`config.mk`:
```
export PLATFORM = ihp-sg13g2
export DESIGN_NAME = gb80_fetch_unit_flat
export DESIGN_NICKNAME = d
export VERILOG_FILES = /design/src/rtl/gb80_fetch_unit_if.sv /design/src/rtl/gb80_fetch_unit.sv /design/src/flat_wrapper.sv
export SDC_FILE = /design/constraint.sdc
export NUM_CORES = 1
export LEC_CHECK = 0
export ABC_CLOCK_PERIOD_IN_PS = 8900
export BUFFER_PORTS_ARGS = -buffer_cell sg13g2_buf_2
export CORE_UTILIZATION = 40
export CTS_BUF_LIST = sg13g2_buf_8
export CTS_CLUSTER_DIAMETER = 80
export DETAILED_ROUTE_END_ITERATION = 10
export PLACE_DENSITY = 0.63
export SYNTH_ARGS = -nofsm -noshare
export SYNTH_HDL_FRONTEND = slang
export SYNTH_SLANG_ARGS = --single-unit
```
`constraint.sdc`:
```
create_clock -name i_clk -period 8.9 [get_ports i_clk]
set_input_delay 1.78 -clock i_clk [delete_from_list [all_inputs] [get_ports i_clk]]
set_output_delay 1.78 -clock i_clk [all_outputs]
set_load 0.005 [all_outputs]
```
`src/rtl/gb80_fetch_unit_if.sv`:
```
// Fetch unit port bundle: memory request/ack, decoder handshake, redirect/stall control.
// master = fetch unit side, slave = memory/decoder/sequencer side.
// No storage; backpressure is carried by i_mem_ack and i_instr_ready.
interface gb80_fetch_unit_if #(
    parameter int ADDR_WIDTH  = 16,
    parameter int DATA_WIDTH  = 8,
    parameter int QUEUE_DEPTH = 4
);
    localparam int CW = $clog2(QUEUE_DEPTH + 1);

    logic                  o_mem_req;
    logic [ADDR_WIDTH-1:0] o_mem_addr;
    logic                  i_mem_ack;
    logic [DATA_WIDTH-1:0] i_mem_data;
    logic                  o_instr_valid;
    logic [DATA_WIDTH-1:0] o_instr_data;
    logic [ADDR_WIDTH-1:0] o_instr_addr;
    logic                  i_instr_ready;
    logic                  i_redirect;
    logic [ADDR_WIDTH-1:0] i_redirect_addr;
    logic                  i_stall;
    logic [ADDR_WIDTH-1:0] o_fetch_pc;
    logic [CW-1:0]         o_queue_count;

    modport master (
        output o_mem_req, o_mem_addr,
        input  i_mem_ack, i_mem_data,
        output o_instr_valid, o_instr_data, o_instr_addr,
        input  i_instr_ready, i_redirect, i_redirect_addr, i_stall,
        output o_fetch_pc, o_queue_count
    );

    modport slave (
        input  o_mem_req, o_mem_addr,
        output i_mem_ack, i_mem_data,
        input  o_instr_valid, o_instr_data, o_instr_addr,
        output i_instr_ready, i_redirect, i_redirect_addr, i_stall,
        input  o_fetch_pc, o_queue_count
    );
endinterface

```
`src/rtl/gb80_fetch_unit.sv`:
```
// Instruction fetch: owned PC, wait-state tolerant memory handshake, prefetch queue.
// Latency: ack -> o_instr_valid 1 cycle; back-to-back requests give 1 byte/cycle.
// Backpressure: no new request unless queue count plus outstanding stays within depth.
module gb80_fetch_unit #(
    parameter int                    ADDR_WIDTH   = 16,
    parameter int                    DATA_WIDTH   = 8,
    parameter int                    QUEUE_DEPTH  = 4,
    parameter logic [ADDR_WIDTH-1:0] RESET_VECTOR = 16'h0100
) (
    input  logic              i_clk,
    input  logic              i_reset,
    gb80_fetch_unit_if.master bus
);
    localparam int CW = $clog2(QUEUE_DEPTH + 1);
    localparam int PW = $clog2(QUEUE_DEPTH);
    localparam logic [CW-1:0] DEPTH_C = CW'(QUEUE_DEPTH);

    typedef struct packed {
        logic [ADDR_WIDTH-1:0] addr;
        logic [DATA_WIDTH-1:0] data;
    } entry_t;

    typedef enum logic [1:0] {IDLE, REQ, FLUSH} state_t;

    state_t                state_q, state_d;
    logic [ADDR_WIDTH-1:0] pc_q, pc_d;
    logic [ADDR_WIDTH-1:0] addr_q, addr_d;
    entry_t                q_mem [QUEUE_DEPTH];
    logic [PW-1:0]         head_q, tail_q;
    logic [CW-1:0]         count_q, count_after;
    logic                  push, pop;
    logic [ADDR_WIDTH-1:0] pc_inc;

    // An ack only counts while a request is actually on the bus.
    assign push        = (state_q == REQ) && bus.i_mem_ack && !bus.i_redirect;
    assign pop         = (count_q != '0) && bus.i_instr_ready && !bus.i_redirect;
    assign count_after = count_q + CW'(push) - CW'(pop);
    assign pc_inc      = pc_q + ADDR_WIDTH'(1);

    always_comb begin
        state_d = state_q;
        pc_d    = pc_q;
        addr_d  = addr_q;
        case (state_q)
            IDLE: begin
                if (bus.i_redirect) begin
                    pc_d = bus.i_redirect_addr;
                end else if (!bus.i_stall && count_q < DEPTH_C) begin
                    state_d = REQ;
                    addr_d  = pc_q;
                end
            end
            REQ: begin
                if (bus.i_redirect) begin
                    pc_d    = bus.i_redirect_addr;
                    state_d = bus.i_mem_ack ? IDLE : FLUSH;
                end else if (bus.i_mem_ack) begin
                    pc_d = pc_inc;
                    if (!bus.i_stall && count_after < DEPTH_C) begin
                        addr_d = pc_inc;
                    end else begin
                        state_d = IDLE;
                    end
                end
            end
            FLUSH: begin
                // Stale request stays on the bus until acked; its data is dropped.
                if (bus.i_redirect) begin
                    pc_d = bus.i_redirect_addr;
                end
                if (bus.i_mem_ack) begin
                    if (!bus.i_redirect && !bus.i_stall && count_q < DEPTH_C) begin
                        state_d = REQ;
                        addr_d  = pc_q;
                    end else begin
                        state_d = IDLE;
                    end
                end
            end
            default: state_d = IDLE;
        endcase
    end

    always_ff @(posedge i_clk or posedge i_reset) begin
        if (i_reset) begin
            state_q <= IDLE;
            pc_q    <= RESET_VECTOR;
            addr_q  <= RESET_VECTOR;
        end else begin
            state_q <= state_d;
            pc_q    <= pc_d;
            addr_q  <= addr_d;
        end
    end

    always_ff @(posedge i_clk or posedge i_reset) begin
        if (i_reset) begin
            head_q  <= '0;
            tail_q  <= '0;
            count_q <= '0;
            for (int i = 0; i < QUEUE_DEPTH; i++) begin
                q_mem[i] <= '0;
            end
        end else if (bus.i_redirect) begin
            head_q  <= '0;
            tail_q  <= '0;
            count_q <= '0;
        end else begin
            if (push) begin
                q_mem[tail_q] <= '{addr: addr_q, data: bus.i_mem_data};
                tail_q        <= tail_q + PW'(1);
            end
            if (pop) begin
                head_q <= head_q + PW'(1);
            end
            count_q <= count_after;
        end
    end

    assign bus.o_mem_req     = (state_q == REQ) || (state_q == FLUSH);
    assign bus.o_mem_addr    = addr_q;
    assign bus.o_fetch_pc    = pc_q;
    assign bus.o_queue_count = count_q;
    assign bus.o_instr_valid = (count_q != '0);
    assign bus.o_instr_data  = q_mem[head_q].data;
    assign bus.o_instr_addr  = q_mem[head_q].addr;
endmodule

```
`src/flat_wrapper.sv`:
```
// flat-port wrapper written by rule: the top's interface ports become plain ports
module gb80_fetch_unit_flat 
#(
    parameter int                    ADDR_WIDTH   = 16,
    parameter int                    DATA_WIDTH   = 8,
    parameter int                    QUEUE_DEPTH  = 4,
    parameter logic [ADDR_WIDTH-1:0] RESET_VECTOR = 16'h0100
)
  (i_clk, i_reset, bus_o_mem_req, bus_o_mem_addr, bus_i_mem_ack, bus_i_mem_data, bus_o_instr_valid, bus_o_instr_data, bus_o_instr_addr, bus_i_instr_ready, bus_i_redirect, bus_i_redirect_addr, bus_i_stall, bus_o_fetch_pc, bus_o_queue_count);
  gb80_fetch_unit_if #(.ADDR_WIDTH(ADDR_WIDTH), .DATA_WIDTH(DATA_WIDTH), .QUEUE_DEPTH(QUEUE_DEPTH)) bus_i ();
  input  logic i_clk;
  input  logic i_reset;
  output wire logic [$bits(bus_i.o_mem_req)-1:0] bus_o_mem_req;
  output wire logic [$bits(bus_i.o_mem_addr)-1:0] bus_o_mem_addr;
  input wire logic [$bits(bus_i.i_mem_ack)-1:0] bus_i_mem_ack;
  input wire logic [$bits(bus_i.i_mem_data)-1:0] bus_i_mem_data;
  output wire logic [$bits(bus_i.o_instr_valid)-1:0] bus_o_instr_valid;
  output wire logic [$bits(bus_i.o_instr_data)-1:0] bus_o_instr_data;
  output wire logic [$bits(bus_i.o_instr_addr)-1:0] bus_o_instr_addr;
  input wire logic [$bits(bus_i.i_instr_ready)-1:0] bus_i_instr_ready;
  input wire logic [$bits(bus_i.i_redirect)-1:0] bus_i_redirect;
  input wire logic [$bits(bus_i.i_redirect_addr)-1:0] bus_i_redirect_addr;
  input wire logic [$bits(bus_i.i_stall)-1:0] bus_i_stall;
  output wire logic [$bits(bus_i.o_fetch_pc)-1:0] bus_o_fetch_pc;
  output wire logic [$bits(bus_i.o_queue_count)-1:0] bus_o_queue_count;
  assign bus_o_mem_req = bus_i.o_mem_req;
  assign bus_o_mem_addr = bus_i.o_mem_addr;
  assign bus_i.i_mem_ack = bus_i_mem_ack;
  assign bus_i.i_mem_data = bus_i_mem_data;
  assign bus_o_instr_valid = bus_i.o_instr_valid;
  assign bus_o_instr_data = bus_i.o_instr_data;
  assign bus_o_instr_addr = bus_i.o_instr_addr;
  assign bus_i.i_instr_ready = bus_i_instr_ready;
  assign bus_i.i_redirect = bus_i_redirect;
  assign bus_i.i_redirect_addr = bus_i_redirect_addr;
  assign bus_i.i_stall = bus_i_stall;
  assign bus_o_fetch_pc = bus_i.o_fetch_pc;
  assign bus_o_queue_count = bus_i.o_queue_count;
  gb80_fetch_unit #(.ADDR_WIDTH(ADDR_WIDTH), .DATA_WIDTH(DATA_WIDTH), .QUEUE_DEPTH(QUEUE_DEPTH), .RESET_VECTOR(RESET_VECTOR)) u_core (.i_clk(i_clk), .i_reset(i_reset), .bus(bus_i));
endmodule
```
After elaboration in Yosys (flattened, before gate mapping)
Index checks and enable logic that the tools add are counted.
W data, S select, Z words.
{ "totals": {"wordCells": 94, "output_inout_bits": 61, "ram_bits": 0, "n_memories": 0, "input_bits": 30, "latch_bits": 0, "rom_bits": 0, "register_bits": 137} }
{ "classes": {"n_lt_le_gt_ge": 5, "n_eq_ne": 12, "n_reduce_logical": 23, "n_bitwise": 3, "add_sub_neg": 5, "shifts": 0, "n_div": 0, "multipliers": 0, "muxes": 32} }
{ "ops": {"columns": ["cell", "count"], "rows": [
  ["$mux W16", 10],
  ["$bwmux W96", 1],
  ["$mux W24", 3],
  ["$bmux W24 S2", 1],
  ["$demux W24 S2", 1],
  ["$pmux W16 S3", 1],
  ["$pmux W16 S2", 1],
  ["$mux W2", 11],
  ["$add A16 B1 Y16 const B", 1],
  ["$ne A2 B2 Y1 const B", 5],
  ["$logic_and A1 B1 Y1", 9],
  ["$reduce_and A8 Y1", 1],
  ["$ge A3 B3 Y1 const B", 2],
  ["$lt A3 B3 Y1 const B", 2],
  ["$ne A2 B1 Y1 const B", 3],
  ["$ne A3 B3 Y1 const B", 2],
  ["$not A2 Y3", 2],
  ["$pmux W2 S3", 1],
  ["$reduce_bool A2 Y1", 3],
  ["$reduce_bool A3 Y1", 2],
  ["$reduce_and A5 Y1", 1],
  ["$add A2 B1 Y2 const B", 2],
  ["$add A3 B1 Y3", 1],
  ["$lt A3 B1 Y1 const B", 1],
  ["other kinds (12)", 13]
]} }

Longest topological paths before layout
{ "logic_depth": {"word_depth": 11, "mapped_depth": 9, "mapped_depth_nobuf": 5} }

Worst setup path after synthesis
OpenSTA, ideal clock, no wires.
{ "synth_path": {"path_type": "input to register", "startpoint": "in bus_i_instr_ready", "endpoint": "reg u_core.addr_q[10] (netlist: u_core.bus.o_mem_addr[10])", "t_required_ns": 8.778, "t_arrival_ns": 2.692, "setup_slack_ns": 6.086, "path_stages": 7, "path_cell_list": "nor2b_1 a21oi_1 a21o_1 a221oi_1 buf_4 buf_8 mux2_1"} }
{ "synth_via": {"elab_chain_len": 7} }
{ "synth_lines": {"columns": ["item", "line", "rtl"], "rows": [
  ["start: declaration", "flat_wrapper.sv:20", "input wire logic [$bits(bus_i.i_instr_ready)-1:0] bus_i_instr_ready;"],
  ["$logic_and A1 B1 Y1 (2 in a row)", "gb80_fetch_unit.sv:36", "assign pop = (count_q != '0) && bus.i_instr_ready && !bus.i_redirect;"],
  ["$sub A3 B1 Y3", "gb80_fetch_unit.sv:37", "assign count_after = count_q + CW'(push) - CW'(pop);"],
  ["$lt A3 B3 Y1", "gb80_fetch_unit.sv:59", "if (!bus.i_stall && count_after < DEPTH_C) begin"],
  ["$logic_and A1 B1 Y1", "gb80_fetch_unit.sv:59", null],
  ["$ne A2 B2 Y1 (no source line)", null, null],
  ["$reduce_and A8 Y1 (no source line)", null, null],
  ["end signal: assignment", "gb80_fetch_unit.sv:92", "addr_q <= addr_d;"],
  ["end: declaration", "gb80_fetch_unit.sv:27", "logic [ADDR_WIDTH-1:0] addr_q, addr_d;"]
]} }
No other way between the ends.
A chain may end at the register's enable or synchronous reset.

Worst setup path after layout
{ "layout_path": {"startpoint": "reg u_core.head_q[0]", "endpoint": "out bus_o_instr_addr[7]"} }
{ "layout_via": {"elab_chain_len": 4} }
{ "layout_lines": {"columns": ["item", "line", "rtl"], "rows": [
  ["start: declaration", "gb80_fetch_unit.sv:29", "logic [PW-1:0] head_q, tail_q;"],
  ["start signal: assignment", "gb80_fetch_unit.sv:114", "head_q <= head_q + PW'(1);"],
  ["$not A2 Y3 (implied by the code)", "gb80_fetch_unit.sv:126", "assign bus.o_instr_addr = q_mem[head_q].addr;"],
  ["$bmux W24 S2", "gb80_fetch_unit.sv:126", null],
  ["$mux W24 (implied by the code) (2 in a row)", "gb80_fetch_unit.sv:126", null],
  ["end: declaration", "flat_wrapper.sv:19", "output wire logic [$bits(bus_i.o_instr_addr)-1:0] bus_o_instr_addr;"]
]} }
No other way between the ends. The select of a mux whose other input is x is not followed.

==> metrics.cfg <==
[status]
status = finished with violations
violations = fanout limit

[critical_path]
crit_path_max_fanout = 8
r2r_cells = 6
rrSetupSlack_ns = 6.87
crit_arrival_ns = 1.78
crit_path_end_kind = output port
critPathKind = flop to output port
r2r_start = u_core.state_q[1]
cp-start-kind = flop
worstReg2RegEnd = u_core.q_mem[88]
worstPathRequired_ns = 7.12

[route]
wl_per_cell_um = 32.7
dr.pass1.iters = 4
drt_iter0_drc = 197
num_vias = 4549
route.detailed.drc = 0
top_layer = Metal4
wl_metal2_mm = 12.0
drt-total-wl_mm = 22.6
metal3_wirelength_mm = 10.4
ant_nets = 0
wl_metal4_um = 181
via_per_inst = 6.58

[global_routing]
grt_pass1_vias = 4981
grt_use_total_pct = 6.91
antenna_found_initial = 0
grt_max_degree = 17
grt_pass1_wl_mm = 35.4
gr-total-overflow = 0

[clocking]
cts_resized = 0
htree_num_levels = 5
cts_tree = done
cts_buffers = 49
clk_pin_slew_ns = 0.02
root_buffer = buf_8
hold_buffers = 0
clock_tree.buffer_depth = 3
cts_setup_buffers = 0
clk_latency_ns = 0.30
cts.sinks = 137

[sta]
rsz0062_at_grt = false
drv_fanout = 1
setup_viol_count_final = 0
min_period_ns = 3.56
clock.fmax_mhz = 281
finClkSkew_ns = 0.00573
relSlewSlack_pct = 77.7
max_slew.worst_pin.slew_ns = 0.559
timing.final.crit_share_pct = 40.0
drv_slew = 0
setup-tns-final_ns = 0
final_hold_viol_count = 0

[floorplan]
initial_core_util_pct = 41.1
n_tap_cell = 0
dieArea_um2 = 43900
ios = 91
num_rows = 45
dieWidth_um = 210
core_area_um2 = 29600
die_h_um = 210

[logic_synthesis]
synth.area.top_cells = dfrbpq_1 (55%), mux2_1 (17%), mux4_1 (7.5%)
synth.avg_cell_area_um2 = 23.0
yosys-top-cells-count = dfrbpq_1 (137), mux2_1 (112), o21ai_1 (25), mux4_1 (24)
synth_cells = 529
syn_area_um2 = 12200
synth_top_area_share_pct = 55.1
synth_seq_area_share_pct = 55.1
ys_seq_elements = 137
synth_warnings = 1
syn_nets = 559
yosysTopAreaCell = dfrbpq_1
yosysMostFrequentCell = dfrbpq_1
synth_ff_type = dfrbpq_1
synth.distinct_cells = 30

[final_layout]
finish.utilization_pct = 47.7
fin_area_um2 = 14100
fillCellCount = 1656
synthToLayoutAreaGrowth_pct = 16.1
multiInputGateArea_um2 = 4870
nNetsFinal = 714
register_area_um2 = 6710
antennaDiodeCount = 0
drive_gt1_share_pct = 20.5

[power]
p_per_area_nw_per_um2 = 141
cellLeakagePower_nw = 1060
peakVddDrop_v = 0.00134

[min_path]
holdPathStages = 1
min_from = u_core.q_mem[38]
hold_end = u_core.q_mem[38]
hold_class = flop to flop

[place]
dpl.hpwl_mm = 16.9
gp_congestion = 0.531
place_area_um2 = 12900
port_buffers = 90

[flow_run]
maxCapViolCount = 0

-- where the power goes --
| group | switching, mW | total (mW) | internal [mW] |
|---|---|---|---|
| sequential | 0.0845 | 1.11 | 1.02 |
| clock | 0.198 | 0.604 | 0.405 |
| combinational | 0.109 | 0.284 | 0.174 |
| total | 0.392 | 1.99 | 1.60 |
-- state kept, by name, summed over array words and instances (netlist names) --
| register | count |
|---|---|
| u_core.state_q | 2 |
| u_core.head_q | 2 |
| u_core.bus.o_queue_count | 3 |
| u_core.q_mem | 96 |
| u_core.bus.o_mem_addr | 16 |
| u_core.bus.o_fetch_pc | 16 |
| u_core.tail_q | 2 |
-- how the worst max path moves through the flow --
stage	startpoint	end	slack, ns	cells after the start
after floorplan	i_reset	u_core.bus.o_fetch_pc[0]	4.57	1
after global placement	bus_i_mem_ack	u_core.q_mem[80]	5.35	7
after detailed placement	bus_i_mem_ack	u_core.q_mem[80]	5.27	7
after CTS	u_core.head_q[0]	bus_o_instr_addr[7]	5.28	4
after global routing	u_core.head_q[0]	bus_o_instr_addr[7]	5.21	4
final	u_core.head_q[0]	bus_o_instr_addr[7]	5.34	4
-- worst max-delay path, stage by stage (launching register included) --
cell and delay [ns]:
dfrbpq_1 0.33, buf_1 0.37, buf_1 0.33, mux4_1 0.34
buf_2 0.10
-- logic make-up (layout without fill, tap and decap cells) --
family,count (synthesis),after routing,share of synthesized area (%)
AOI/OAI and AO/OA,64,64,5.30
xor gates and xnor gates,23,23,2.74
buffers and inverters,65,227,4.92
DFF,137,137,55.1
muxes,136,136,24.2
and+or+nand+nor,104,104,7.75
-- per-stage QoR --
| stage | power (mW) | cells | setup slack [ns] | hold WS [ns] |
|---|---|---|---|---|
| global placement | 1.40 | 633 | 5.35 | 0.308 |
| detailed placement | 1.40 | 633 | 5.27 | 0.309 |
| finish | 1.99 | 691 | 5.34 | 0.314 |
| floorplan | 1.27 | 529 | 4.57 | 0.299 |
| global route | 2.08 | 691 | 5.21 | 0.322 |
| CTS | 2.01 | 691 | 5.28 | 0.317 |
-- area by class of cell --
| cell class | count | share of cell area, % |
|---|---|---|
| Multi-Input combinational cell | 327 | 34.4 |
| Timing Repair Buffer | 152 | 8.95 |
| Clock inverter | 9 | 0.346 |
| Inverter | 17 | 0.654 |
| Clock buffer | 49 | 8.17 |
| Sequential cell | 137 | 47.4 |
-- metal layers --
| metal | global-route usage [%] | vias up |
|---|---|---|
| Metal1 | - | 2350 |
| Metal2 | 17.0 | 2162 |
| Metal3 | 11.3 | 37 |
| Metal4 | 0 | 0 |
| Metal5 | 0 | - |
-- cell usage in the layout (no fill, tap or decap) --
| cell | synthesis | routed |
|---|---|---|
| buf_1 | 18 | 62 |
| buf_2 | 16 | 90 |
| nor4_2 | 2 | 2 |
| nand3b_1 | 1 | 1 |
| a22oi_1 | 11 | 11 |
| nand2_1 | 19 | 19 |
| nand3_1 | 17 | 17 |
| and2_1 | 4 | 4 |
| dfrbpq_1 | 137 | 137 |
| nor2_2 | 1 | 1 |
| or2_1 | 2 | 2 |
| mux4_1 | 24 | 24 |
| nand2b_1 | 11 | 11 |
| nor2_1 | 19 | 19 |
| o21ai_1 | 25 | 25 |
| and4_1 | 1 | 1 |
| nor3_1 | 8 | 8 |
| xnor2_1 | 19 | 19 |
| nand4_1 | 9 | 9 |
| nor4_1 | 3 | 3 |
| inv_1 | 17 | 26 |
| mux2_1 | 112 | 112 |
| nor2b_1 | 4 | 4 |
| a21oi_1 | 17 | 17 |
| a221oi_1 | 3 | 3 |
| xor2_1 | 4 | 4 |
| and3_1 | 3 | 3 |
| buf_8 | 3 | 49 |
| a21o_1 | 8 | 8 |
(Power assumes the default switching activity.)
